==> config.mk <==
export PLATFORM = ihp-sg13g2
export DESIGN_NAME = dac_spi_tx
export DESIGN_NICKNAME = d
export VERILOG_FILES = /design/src/rtl/dac_spi_tx.sv
export SDC_FILE = /design/constraint.sdc
export NUM_CORES = 1
export LEC_CHECK = 0
export BUFFER_PORTS_ARGS = -buffer_cell sg13g2_buf_2
export CORE_AREA = 20 20 94 97
export CTS_CLUSTER_SIZE = 5
export DETAILED_ROUTE_END_ITERATION = 7
export DIE_AREA = 0 0 114 117
export PLACE_DENSITY = 0.81
export SLEW_MARGIN = 25
export SYNTH_ARGS = -nofsm -noshare
export SYNTH_HDL_FRONTEND = slang
export SYNTH_SLANG_ARGS = --single-unit
==> constraint.sdc <==
create_clock -name clk -period 3.3 [get_ports clk]
set_clock_uncertainty 0.1 [all_clocks]
set_input_delay 0.33 -clock clk [delete_from_list [all_inputs] [get_ports clk]]
set_output_delay 0.33 -clock clk [all_outputs]
set_load 0.01 [all_outputs]
==> src/rtl/dac_spi_tx.sv <==
// Serial driver for a TLC5615-class DAC: 12-bit frames ({sample,2'b00}, MSB first), 25*CLK_DIV cycles with cs_n low, then GAP_CYC quiet cycles.
// Requests arriving while busy are dropped and are counted only when DAC_OVERRUN_CNT_EN is defined.
module dac_spi_tx #(
  parameter int CLK_DIV = 2,
  parameter int GAP_CYC = 4
) (
  input  logic       clk,
  input  logic       rst,
  input  logic [9:0] wave_data,
  input  logic       sample_en,
  output logic       busy,
  output logic       frame_done,
  output logic       dac_cs_n,
  output logic       dac_sclk,
  output logic       dac_din,
  output logic [7:0] overrun_cnt
);

  localparam logic [2:0] ST_IDLE     = 3'd0;
  localparam logic [2:0] ST_SETUP    = 3'd1;
  localparam logic [2:0] ST_SHIFT_HI = 3'd2;
  localparam logic [2:0] ST_SHIFT_LO = 3'd3;
  localparam logic [2:0] ST_GAP      = 3'd4;

  localparam logic [7:0] DIV_LAST = 8'(CLK_DIV - 1);
  localparam logic [7:0] GAP_LAST = 8'(GAP_CYC - 1);

  logic [2:0]  r_state;
  logic [7:0]  r_cnt;
  logic [3:0]  r_bit;
  logic [11:0] r_sreg;
  logic        r_busy;
  logic        r_done;
  logic        r_cs_n;
  logic        r_sclk;

  logic w_div_end;
  logic w_gap_end;

  assign w_div_end = (r_cnt == DIV_LAST);
  assign w_gap_end = (r_cnt == GAP_LAST);

  // Serial data is the shift register MSB; it empties to zero after 12 shifts, so din idles low.
  assign dac_din    = r_sreg[11];
  assign busy       = r_busy;
  assign frame_done = r_done;
  assign dac_cs_n   = r_cs_n;
  assign dac_sclk   = r_sclk;

  always_ff @(posedge clk) begin
    if (rst) begin
      r_state <= ST_IDLE;
      r_cnt   <= 8'd0;
      r_bit   <= 4'd0;
      r_sreg  <= 12'd0;
      r_busy  <= 1'b0;
      r_done  <= 1'b0;
      r_cs_n  <= 1'b1;
      r_sclk  <= 1'b0;
    end else begin
      r_done <= 1'b0;
      case (r_state)
        ST_IDLE: begin
          if (sample_en) begin
            r_sreg  <= {wave_data, 2'b00};
            r_state <= ST_SETUP;
            r_cs_n  <= 1'b0;
            r_busy  <= 1'b1;
            r_cnt   <= 8'd0;
            r_bit   <= 4'd0;
          end
        end
        ST_SETUP: begin
          if (w_div_end) begin
            r_cnt   <= 8'd0;
            r_state <= ST_SHIFT_HI;
            r_sclk  <= 1'b1;
          end else begin
            r_cnt <= r_cnt + 8'd1;
          end
        end
        ST_SHIFT_HI: begin
          // Advance data on the falling edge so din is stable across the whole high phase.
          if (w_div_end) begin
            r_cnt   <= 8'd0;
            r_state <= ST_SHIFT_LO;
            r_sclk  <= 1'b0;
            r_sreg  <= {r_sreg[10:0], 1'b0};
            r_bit   <= r_bit + 4'd1;
          end else begin
            r_cnt <= r_cnt + 8'd1;
          end
        end
        ST_SHIFT_LO: begin
          if (w_div_end) begin
            r_cnt <= 8'd0;
            if (r_bit < 4'd12) begin
              r_state <= ST_SHIFT_HI;
              r_sclk  <= 1'b1;
            end else begin
              r_state <= ST_GAP;
              r_cs_n  <= 1'b1;
            end
          end else begin
            r_cnt <= r_cnt + 8'd1;
          end
        end
        ST_GAP: begin
          if (w_gap_end) begin
            r_cnt   <= 8'd0;
            r_state <= ST_IDLE;
            r_busy  <= 1'b0;
            r_done  <= 1'b1;
          end else begin
            r_cnt <= r_cnt + 8'd1;
          end
        end
        default: begin
          r_state <= ST_IDLE;
          r_cnt   <= 8'd0;
          r_cs_n  <= 1'b1;
          r_sclk  <= 1'b0;
          r_busy  <= 1'b0;
        end
      endcase
    end
  end

`ifdef DAC_OVERRUN_CNT_EN
  logic [7:0] r_ovr;

  always_ff @(posedge clk) begin
    if (rst) begin
      r_ovr <= 8'd0;
    end else if (sample_en && r_busy && (r_ovr != 8'hFF)) begin
      r_ovr <= r_ovr + 8'd1;
    end
  end

  assign overrun_cnt = r_ovr;
`else
  assign overrun_cnt = 8'd0;
`endif

endmodule
; ---- Yosys cells after proc, flatten, opt, wreduce, memory -nomap -nowiden
; Index checks and enable logic that the tools add are counted.
[word_totals]
ff_bits = 31
in_bits = 13
output_inout_bits = 13
wordCells = 69
[op_classes]
add_sub_neg = 2
n_lt_le_gt_ge = 1
n_eq_ne = 13
mux = 30
bitwise = 4
reduce_logical = 11
[op_table]
columns = op, count
row1 = $mux W12, 2
row2 = $mux W8, 3
row3 = $pmux W12 S2, 1
row4 = $pmux W8 S3, 1
row5 = $mux W3, 6
row6 = $pmux W3 S5, 1
row7 = $ne A2 B2 Y1 const B, 7
row8 = $mux W1, 10
row9 = $reduce_and A5 Y1, 2
row10 = $add A8 B1 Y8 const B, 1
row11 = $eq A8 B1 Y1 const B, 1
row12 = $eq A8 B2 Y1 const B, 1
row13 = $mux W4, 2
row14 = $pmux W4 S2, 1
row15 = $eq A3 B2 Y1 const B, 2
row16 = $pmux W1 S3, 2
row17 = $reduce_and A3 Y1, 2
row18 = $reduce_or A3 Y1, 2
row19 = $add A4 B1 Y4 const B, 1
row20 = $lt A4 B4 Y1 const B, 1
row21 = $not A1 Y1, 4
row22 = $pmux W1 S4, 1
row23 = $reduce_and A4 Y1, 1
row24 = $reduce_or A2 Y1, 2
row25 = other kinds (4), 4

; ---- Longest topological paths before layout
; Gate-level depths: netlist (run 1).
[depth]
depth_word = 4
mapped_depth = 7
depth_no_buf = 5

; ---- Worst setup path before layout (run 1)
; OpenSTA, ideal clock, no wires.
[synth_path]
path_kind = input port to flip-flop
from = input port sample_en
to = register r_cnt[7]
setup_time_ps = 123
arrival_ps = 1004
t_required_ps = 3077
slack_ps = 2073
path_stages = 5
path_buffers = 0
cell_sequence = nor4_1 nor4_1 nand4_1 xor2_1 nor2_1
[synth_between]
elab_chain_len = 1
[synth_lines]
columns = element, line
row1 = "start, declared", 10  ; input logic sample_en,
row2 = $ne A2 B2 Y1 (no source line), n/a
row3 = "end signal, assigned", 79  ; r_cnt <= r_cnt + 8'd1;
row4 = "end signal, assigned", 91  ; r_cnt <= r_cnt + 8'd1;
row5 = "end signal, assigned", 105  ; r_cnt <= r_cnt + 8'd1;
row6 = "end, declared", 29  ; logic [7:0] r_cnt;
; No other way between the ends.
; A chain may end at the register's enable or synchronous reset.

; ---- Worst setup path after layout (run 1)
[layout_path]
from = register r_cnt[4]
to = register r_sreg[8]
[layout_between]
elab_chain_len = 3
[layout_lines]
columns = element, line
row1 = $eq A8 B1 Y1, 40  ; assign w_div_end = (r_cnt == DIV_LAST);
row2 = $ne A2 B2 Y1 (no source line), n/a
row3 = $reduce_and A3 Y1 (no source line), n/a
row4 = "end signal, assigned", 65  ; r_sreg <= {wave_data, 2'b00};
row5 = "end signal, assigned", 88  ; r_sreg <= {r_sreg[10:0], 1'b0};
row6 = "end, declared", 31  ; logic [11:0] r_sreg;
; No other way between the ends.

==> impl_metrics.toml, run 1 <==
[floorplan]
nWellTaps = 0
rows = 19
dieArea_sq_mm = 0.01334
core-area_sq_mm = 0.005274
start_util_pct = 58.20
die_w_um = 114
boundaryPins = 26
die_h_um = 117

[clock_tree]
clockBufferDepth = 2
clk_pin_slew_ps = 40
h-tree-depth = 3
cts.sinks = 29
cts_made_buffers = 9
ctsHoldBuffers = 0
postCtsSetupBuffers = 0
cts_resized = 0
cts_root_buffer = "buf_4"
worstSkewPairLatency_ps = 220
cts_tree = "done"

[route]
drt_first_pass_iters = 4
drc = 0
drt_iter0_drc = 67
ant_nets = 0
viasPerCell = 5.641
wl_per_cell_um = 20.65
wl_um = 5121
vias = 1399

[critical_path]
worst-r2r-cell-count = 6
cp_data_arrival_time_ps = 1550
critPathLaunchType = "flop"
max_stage_delay_ps = 260
crit_family = "simple AND/OR/NAND/NOR gates"
r2r_start = "r_cnt[4]"
r2r_end = "r_sreg[8]"
cp_max_fo = 8
slowest_stage = "nand3_1"
cp_cell_sequence = "nor4_2, nand3_1, o21ai_1, buf_1, nor2_1, nor3_2"
critPathCaptureType = "flop"
worstSetupPathType = "flop to flop"
cp.depth = 6
crit_path_end = "r_sreg[8]"
reg2reg_slack_ps = 1740
path_buf_inv = 1
critPathRequiredTime_ps = 3290
worstSetupStartpoint = "r_cnt[4]"

[place]
port_buffers = 17
placed_cell_area_sq_mm = 0.003404
gp_congestion = 0.4903
dp_hpwl_um = 3875

[sta]
setup-tns-final_ps = 0
fmax_mhz = 639.5
tightest_slew_ps = 490.0
hold_violations = 0
slew-limit-headroom_pct = 80.46
period_minus_slack_ps = 1564
setup_viol = 0
slew_viol_final = 0
rsz0062_at_grt = "false"
min_period_over_period_pct = 47.39
holdWs_ps = 171.1
drv_fanout = 0

[power]
leakage_nw = 123.5
vdd_drop_max_mv = 1.819
power_density_mw_per_mm2 = 219.0

[synth]
synth_seq_area_share_pct = 46.28
synth.distinct_cells = 35
syn_area_sq_mm = 0.003070
synth_cells = 190
synth-seq-cells = 29
avgSynthCellArea_sq_um = 16.16
yosys_warnings = 1

[layout]
area_delta_synth_final_pct = 15.66
design_area_sq_mm = 0.003551
final_layout_size_suffix_gt1_share_pct = 16.94
layout.nets = 260
antenna_cells = 0

[job]
drv_cap = 0

[grt]
grt_pass1_vias = 1412
grtUsagemetal4_pct = 0
grtUsagemetal2_pct = 14.68
grt_max_degree = 9
metal3_usage_pct = 8.685
grt_pass1_wl_um = 8229
grt_busiest_layer = "Metal2"
grt.overflow.total = 0
track_usage_pct = 5.690
antenna_found_initial = 0

[min_path]
hold_class = "input pin to flop"

[run_status]
status = "finished, final reports clean"
-- sequential cells by signal, summed over array words and instances, names as in the netlist --
register,flops
r_sreg,10
r_cnt,8
r_bit,4
r_state,3
busy,1
dac_cs_n,1
dac_sclk,1
frame_done,1
-- worst min path at each step --
| stage | startpoint | to | slack [ps] | depth (start not counted) |
|---|---|---|---|---|
| 6_report | rst | r_bit[0] | 170 | 2 |
| 2_1_floorplan | r_sreg[2] | r_sreg[2] | 180 | 2 |
| 3_3_place_gp | r_sreg[2] | r_sreg[2] | 190 | 2 |
| 4_1_cts | rst | r_sreg[4] | 170 | 2 |
| 5_1_grt | rst | r_bit[0] | 160 | 2 |
| 3_5_place_dp | r_sreg[4] | r_sreg[4] | 210 | 2 |
-- cells in the final DEF (no fill, tap or decap), types with 2 or more instances in the layout --
cell      instances
nor2_1           34
dfrbpq_1         29
tiehi            29
buf_2            17
nand2_1          13
mux2_1           11
a21oi_1          10
nor3_2            9
buf_4             9
buf_1             9
o21ai_1           8
tielo             8
inv_1             7
nand3_1           6
nor3_1            6
xor2_1            5
nor2b_1           4
nor4_1            4
nand4_1           4
nand2b_1          3
and2_1            3
xnor2_1           3
nor2_2            2
a22oi_1           2
a221oi_1          2
a21o_1            2
-- synthesized netlist by cell type (all sizes together) --
library cell  number  area (sq um)
buf               15         139.7
inv                5         29.03
nand3              6         54.43
o21ai              8         72.58
nand2             13         94.35
and3               1         12.70
nor4               5         65.32
nand4              4         43.55
and4               2         30.84
tiehi              1         7.258
xor2               5         72.58
nand2b             3         27.22
a22oi              2         21.70
a21oi             11         105.2
and2               3         27.22
nor2              36         268.5
xnor2              3         43.55
dfrbpq            29          1421
nor3              15         201.4
a221oi             2         29.03
a21o               2         25.40
or2                1         9.072
mux2              11         199.6
tielo              1         7.258
nand3b             1         12.70
nor2b              5         48.99
-- power by group --
group | total [mW] | internal, mW | switching (mW)
clock network | 0.189 | 0.102 | 0.0868
logic | 0.0813 | 0.0330 | 0.0483
registers | 0.507 | 0.498 | 0.00881
total | 0.777 | 0.633 | 0.144
-- layer usage --
layer / routed length, um / vias up
Metal1: - / 742
Metal2: 2546 / 608
Metal3: 2290 / 47
Metal4: 280 / 2
Metal5: 3 / -
-- through the flow --
| stage | utilization (%) | power (mW) | std cells | worst slack [ps] |
|---|---|---|---|---|
| after floorplan | - | 0.5740 | 225 | 2073 |
| after global placement | 64.53 | 0.5903 | 236 | 1812 |
| after detailed placement | 64.53 | 0.5918 | 236 | 1772 |
| after CTS | 67.32 | 0.7802 | 248 | 1751 |
| after global routing | 67.32 | 0.8084 | 248 | 1585 |
| final | 67.32 | 0.7775 | 248 | 1736 |
-- logic make-up after synthesis --
logic type             count (synthesis)  share of synthesized area (%)
buffers and inverters                 20                          5.497
multiplexers                          11                          6.501
AO/OA/AOI/OAI                         25                          8.272
AND/OR/NAND/NOR                       95                          29.20
flip-flops                            29                          46.28
XOR/XNOR                               8                          3.783
other                                  2                         0.4728
-- final cells by class --
class | count | area (sq um)
fill | 265 | 1724
multi-input combinational | 139 | 1466
sequential | 29 | 1421
tie | 37 | 268.5
timing repair buffer | 26 | 219.5
clock buffer | 9 | 130.6
inverter | 5 | 29.03
clock inverter | 3 | 16.33
No activity file was read; power rests on OpenSTA's default activity.
==> inputs of run 2 (changes only) <==
- CORE_AREA: 20 20 94 97 -> 20 20 95 98
- DIE_AREA: 0 0 114 117 -> 0 0 115 118
- PLACE_DENSITY: 0.81 -> 0.79
- clock period: 3.3 -> 1.6 ns (I/O delays scaled with it)
==> run 2 against run 1 <==
  * Final cell count increased by 0.81%
  * Via count decreased by 3.2%
  * Non-clock buffer count increased by 2
  * Critical path type unchanged
  * Largest cell class unchanged
  * Highest routed layer is now Metal4
==> impl_metrics.toml, run 2 (synthesis gave the netlist of run 1 again) <==
[run_status]
status = "finished, final reports clean"

[layout]
finish.utilization_pct = 66.72
reg_top3 = "r_sreg: 10 flops, r_cnt: 8 flops, r_bit: 4 flops"
mostFrequentLayoutCells = "34 x nor2_1, 29 x dfrbpq_1, 29 x tiehi, 17 x buf_2, 13 x nand2_1"
layout.nets = 262
largest_register_ffs = 10
regMostFlops = "r_sreg"
fillCellCount = 297
final_common_cell = "nor2_1"
area_delta_synth_final_pct = 16.13
final_layout_size_suffix_gt1_share_pct = 16.80
antenna_cells = 0

[clock_tree]
cts.sinks = 29
clockBufferDepth = 2
postCtsSetupBuffers = 0
ctsHoldBuffers = 0
cts_made_buffers = 9
h-tree-depth = 3
worstSkewPairLatency_ps = 220
cts_tree = "done"
cts_root_buffer = "buf_4"
clk_pin_slew_ps = 30
cts_resized = 0

[critical_path]
path_common_cell = "buf_1"
critPathLaunchType = "flop"
cp_max_fo = 8
worstSetupPathType = "flop to flop"
cp_data_arrival_time_ps = 1430
critPathRequiredTime_ps = 1590
critPathCaptureType = "flop"
cp_cell_sequence = "buf_1, nor2b_1, nand2b_1, o21ai_1, buf_1, nor2_1, nor3_2"
slowest_stage = "dfrbpq_1"
max_stage_delay_ps = 230

[sta]
setup-tns-final_ps = 0
slew-limit-headroom_pct = 82.67
slew_viol_final = 0
drv_fanout = 0
rsz0062_at_grt = "false"
tightest_slew_ps = 434.5
fmax_mhz = 698.1
setup_viol = 0
hold_violations = 0
period_minus_slack_ps = 1433
min_period_over_period_pct = 89.53

[grt]
grt_max_degree = 9
grt.overflow.total = 0
grt_pass1_vias = 1445
track_usage_pct = 5.530
antenna_found_initial = 0
grt_pass1_wl_um = 8056

[route]
drt_first_pass_iters = 4
vias = 1354
viasPerCell = 5.416
drt_iter0_drc = 50
wl_per_cell_um = 19.75
wl_um = 4937
ant_nets = 0
drc = 0

[power]
power_frac_clock_pct = 23.8
swShare_pct = 17.84
vdd_drop_max_mv = 3.948
power_density_mw_per_mm2 = 446.6
seq_power_share_pct = 65.7
leakage_nw = 121.8
p_sw_uw = 284.0
internal_power_mw = 1.308
p_comb_share_pct = 10.5

[place]
dp_hpwl_um = 3886
gp_congestion = 0.4913
port_buffers = 17

[floorplan]
die_w_um = 115
boundaryPins = 26
dieArea_sq_mm = 0.01357
die_h_um = 118
rows = 19
start_util_pct = 57.45
core-area_sq_mm = 0.005343
nWellTaps = 0

[job]
drv_cap = 0

[min_path]
hold_class = "input pin to flop"
==> run 2: cell types whose count changed in the layout (fill, tap and decap cells not counted), sizes merged <==
cell,delta
buf,+2
==> run 2: cell type report <==
class                   instances  area [sq um]  share of cell area, %
clock buffers                   9         130.6                  3.664
clock inverters                 3         16.33                 0.4580
inverters                       5         29.03                 0.8142
multi-input cells             139          1466                  41.12
flip-flops and latches         29          1421                  39.85
tie cells                      37         268.5                  7.532
repair buffers                 28         234.1                  6.565
==> run 2: worst paths after layout <==
| kind | from | end | slack, ps | depth (start not counted) |
|---|---|---|---|---|
| worst max-delay path | r_state[2] | r_sreg[6] | 170 | 7 |
| worst min-delay path | rst | r_cnt[0] | 30 | 2 |
| worst max register to register | r_state[2] | r_sreg[6] | 170 | 7 |
| worst min register to register | r_sreg[2] | r_sreg[2] | 210 | 2 |
==> run 2: per-stage QoR <==
| step | hold WS, ps | total power [mW] | worst slack (ps) | cell area (sq um) | instances |
|---|---|---|---|---|---|
| finish | 25.27 | 1.592 | 167.5 | 3565 | 250 |
| global route | 17.93 | 1.658 | 47.44 | 3565 | 250 |
| CTS | 13.54 | 1.602 | 171.4 | 3565 | 250 |
| detailed placement | 202.9 | 1.222 | 187.4 | 3418 | 238 |
| global placement | 208.0 | 1.219 | 187.0 | 3418 | 238 |
| floorplan | 180.9 | 1.184 | 380.6 | 3324 | 225 |
==> run 2: worst max-delay path: cells and delay by family (launching register included) <==
family                 cells  cell delay (ps)
and+or+nand+nor            4              440
buffers and inverters      2              330
DFF                        1              230
AOI/OAI and AO/OA          1              200
==> run 2: power by group through the flow <==
| stage | Clock, mW | Combinational [mW] | Sequential [mW] |
|---|---|---|---|
| after floorplan | 0 | 0.132 | 1.05 |
| after global placement | 0 | 0.164 | 1.06 |
| after detailed placement | 0 | 0.166 | 1.06 |
| after CTS | 0.389 | 0.167 | 1.05 |
| after global routing | 0.421 | 0.188 | 1.05 |
| final | 0.379 | 0.168 | 1.05 |
==> run 2: metal layers <==
layer	wire, um	track usage [%]	vias up
Metal4	106	0	0
Metal5	0	0	-
Metal3	2184	8.756	19
Metal1	-	-	751
Metal2	2647	13.84	584
==> inputs of run 3 (changes only) <==
- ABC_AREA: not set -> 1
- CORE_AREA: 20 20 95 98 -> 20 20 93 96
- DIE_AREA: 0 0 115 118 -> 0 0 113 116
- PLACE_DENSITY: 0.79 -> 0.8
==> run 3 against run 2 <==
  * Total power increased by 49%
  * Global-route usage rose by 0.17 points
  * Register-to-register slack better by 98 ps
  * Hold slack improved by 7.8 ps
  * Critical path depth rose by 2
  * Largest cell class is now flip-flops and latches
==> impl_metrics.toml, run 3 <==
[clock_tree]
clockBufferDepth = 2
h-tree-depth = 3
cts_tree = "done"
cts_root_buffer = "buf_4"
worstSkewPairLatency_ps = 220
postCtsSetupBuffers = 0
ctsHoldBuffers = 0
cts_resized = 0
cts.sinks = 29
cts_made_buffers = 9
clk_pin_slew_ps = 40

[synth]
synth-seq-cells = 29
netlist_top_cells_area = "dfrbpq_1 48%, a21oi_1 9.0%, nor2b_1 5.6%"
synth_top_area_share_pct = 48.34
synth_commonest_cells = "29 x a21oi_1, 29 x dfrbpq_1, 20 x inv_1, 20 x nand2_1, 18 x nor2b_1"
synth_seq_area_share_pct = 48.34
synthMuxAreaShare_pct = 0
synth_cells = 206
synth.distinct_cells = 27
avgSynthCellArea_sq_um = 14.27
synth-xor-area-share_pct = 0
yosys_warnings = 1
synth_simple_gate_area_share_pct = 26.98
synth_compound_area_share_pct = 15.00
syn_area_sq_mm = 0.002939
synth_ff_type = "dfrbpq_1"
synth_comb_area_leader = "simple AND/OR/NAND/NOR gates"
yosys.area.top_type = "dfrbpq_1"

[critical_path]
critPathLaunchType = "flop"
critPathCaptureType = "flop"
path_common_cell = "nand2_2"
cp_data_arrival_time_ps = 1330
cp_max_fo = 8
max_stage_delay_ps = 220
critPathRequiredTime_ps = 1600
slowest_stage = "nor3_2"
cp_cell_sequence = "inv_4, nor2_2, inv_2, nor3_2, nand2_2, nand2_2, buf_1, o21ai_1, a21oi_1"
worstSetupPathType = "flop to flop"

[job]
drv_cap = 0

[sta]
slew_viol_final = 0
tightest_slew_ps = 262.8
fmax_mhz = 749.1
rsz0062_at_grt = "false"
setup_viol = 0
min_period_over_period_pct = 83.44
hold_violations = 0
slew-limit-headroom_pct = 89.52
period_minus_slack_ps = 1335
setup-tns-final_ps = 0
drv_fanout = 0

[layout]
layout.nets = 277
antenna_cells = 0
area_delta_synth_final_pct = 16.48
reg_top3 = "r_sreg: 10 flops, r_cnt: 8 flops, r_bit: 4 flops"
final_layout_size_suffix_gt1_share_pct = 15.47
largest_register_ffs = 10
mostFrequentLayoutCells = "29 x a21oi_1, 29 x dfrbpq_1, 29 x tiehi, 23 x inv_1, 20 x nand2_1"
layout.cells.non_filler = 265
regMostFlops = "r_sreg"

[power]
vdd_drop_max_mv = 8.351
leakage_nw = 123.0
power_density_mw_per_mm2 = 692.9

[route]
wl_um = 4878
vias = 1398
drt_first_pass_iters = 4
drc = 0
ant_nets = 0
drt_iter0_drc = 60
wl_per_cell_um = 18.41
viasPerCell = 5.275

[grt]
track_usage_pct = 5.696
antenna_found_initial = 0
grt_max_degree = 9
grt_pass1_wl_um = 8172
grt.overflow.total = 0
grt_pass1_vias = 1406

[floorplan]
boundaryPins = 26
die_h_um = 116
start_util_pct = 56.47
nWellTaps = 0
core-area_sq_mm = 0.005206
die_w_um = 113
rows = 19
dieArea_sq_mm = 0.01311

[place]
port_buffers = 17
dp_cells = 253
dp_hpwl_um = 3776
gp_congestion = 0.4907

[min_path]
hold_class = "input pin to flop"

[run_status]
status = "finished, final reports clean"
-- run 3: cell count changes after synthesis, sizes merged, moves of 8 or more --
| cell | before | now |
|---|---|---|
| a21oi | 11 | 29 |
| nor2b | 5 | 21 |
| mux2 | 11 | 0 |
| nor2 | 36 | 19 |
| nand2 | 13 | 24 |
| inv | 5 | 23 |
| o21ai | 8 | 16 |
-- run 3: worst max-delay path: cells and delay by family (launching register included) --
family	cells	cell delay [ps]
and+or+nand+nor	4	480
buffers and inverters	3	270
DFF	1	210
AOI/OAI and AO/OA	2	150
-- run 3: path summary, 6_finish.rpt --
| check | startpoint | endpoint | slack (ps) | cells past startpoint |
|---|---|---|---|---|
| worst min-delay path | wave_data[0] | r_sreg[2] | 30 | 3 |
| worst min register to register | busy | busy | 200 | 2 |
| worst max register to register | r_cnt[0] | r_sreg[10] | 260 | 9 |
| worst max-delay path | r_cnt[0] | r_sreg[10] | 260 | 9 |
-- run 3: where the power goes --
part / internal (mW) / switching [mW]
sequential: 1.20 / 0.0691
combinational: 0.260 / 0.452
clock: 0.211 / 0.183
-- run 3: layer usage --
| layer | wire length (um) | global-route usage [%] |
|---|---|---|
| Metal2 | 2752 | 14.90 |
| Metal4 | 183 | 0.1070 |
| Metal3 | 1934 | 8.473 |
| Metal5 | 8 | 0 |
-- run 3: cell families after synthesis --
| logic type | count (synthesis) |
|---|---|
| AOI/OAI and AO/OA | 48 |
| buffers and inverters | 37 |
| DFF | 29 |
| other | 2 |
| and+or+nand+nor | 90 |
-- run 3: area by class of cell --
class	count	area (sq um)
repair buffers	26	219.5
clock inverters	3	16.33
clock buffers	9	130.6
inverters	23	134.3
fillers	287	1782
tie cells	37	268.5
multi-input cells	138	1234
flip-flops and latches	29	1421
-- run 3: per-stage QoR --
step	worst slack (ps)	hold WS (ps)	utilization [%]	power [mW]	area [sq um]
floorplan	538.2	174.5	-	1.830	3193
global placement	339.6	189.2	62.95	1.964	3277
detailed placement	307.9	194.5	62.95	1.976	3277
CTS	285.3	22.37	65.77	2.379	3424
global route	143.0	28.37	65.77	2.521	3424
finish	265.0	33.10	65.77	2.372	3424
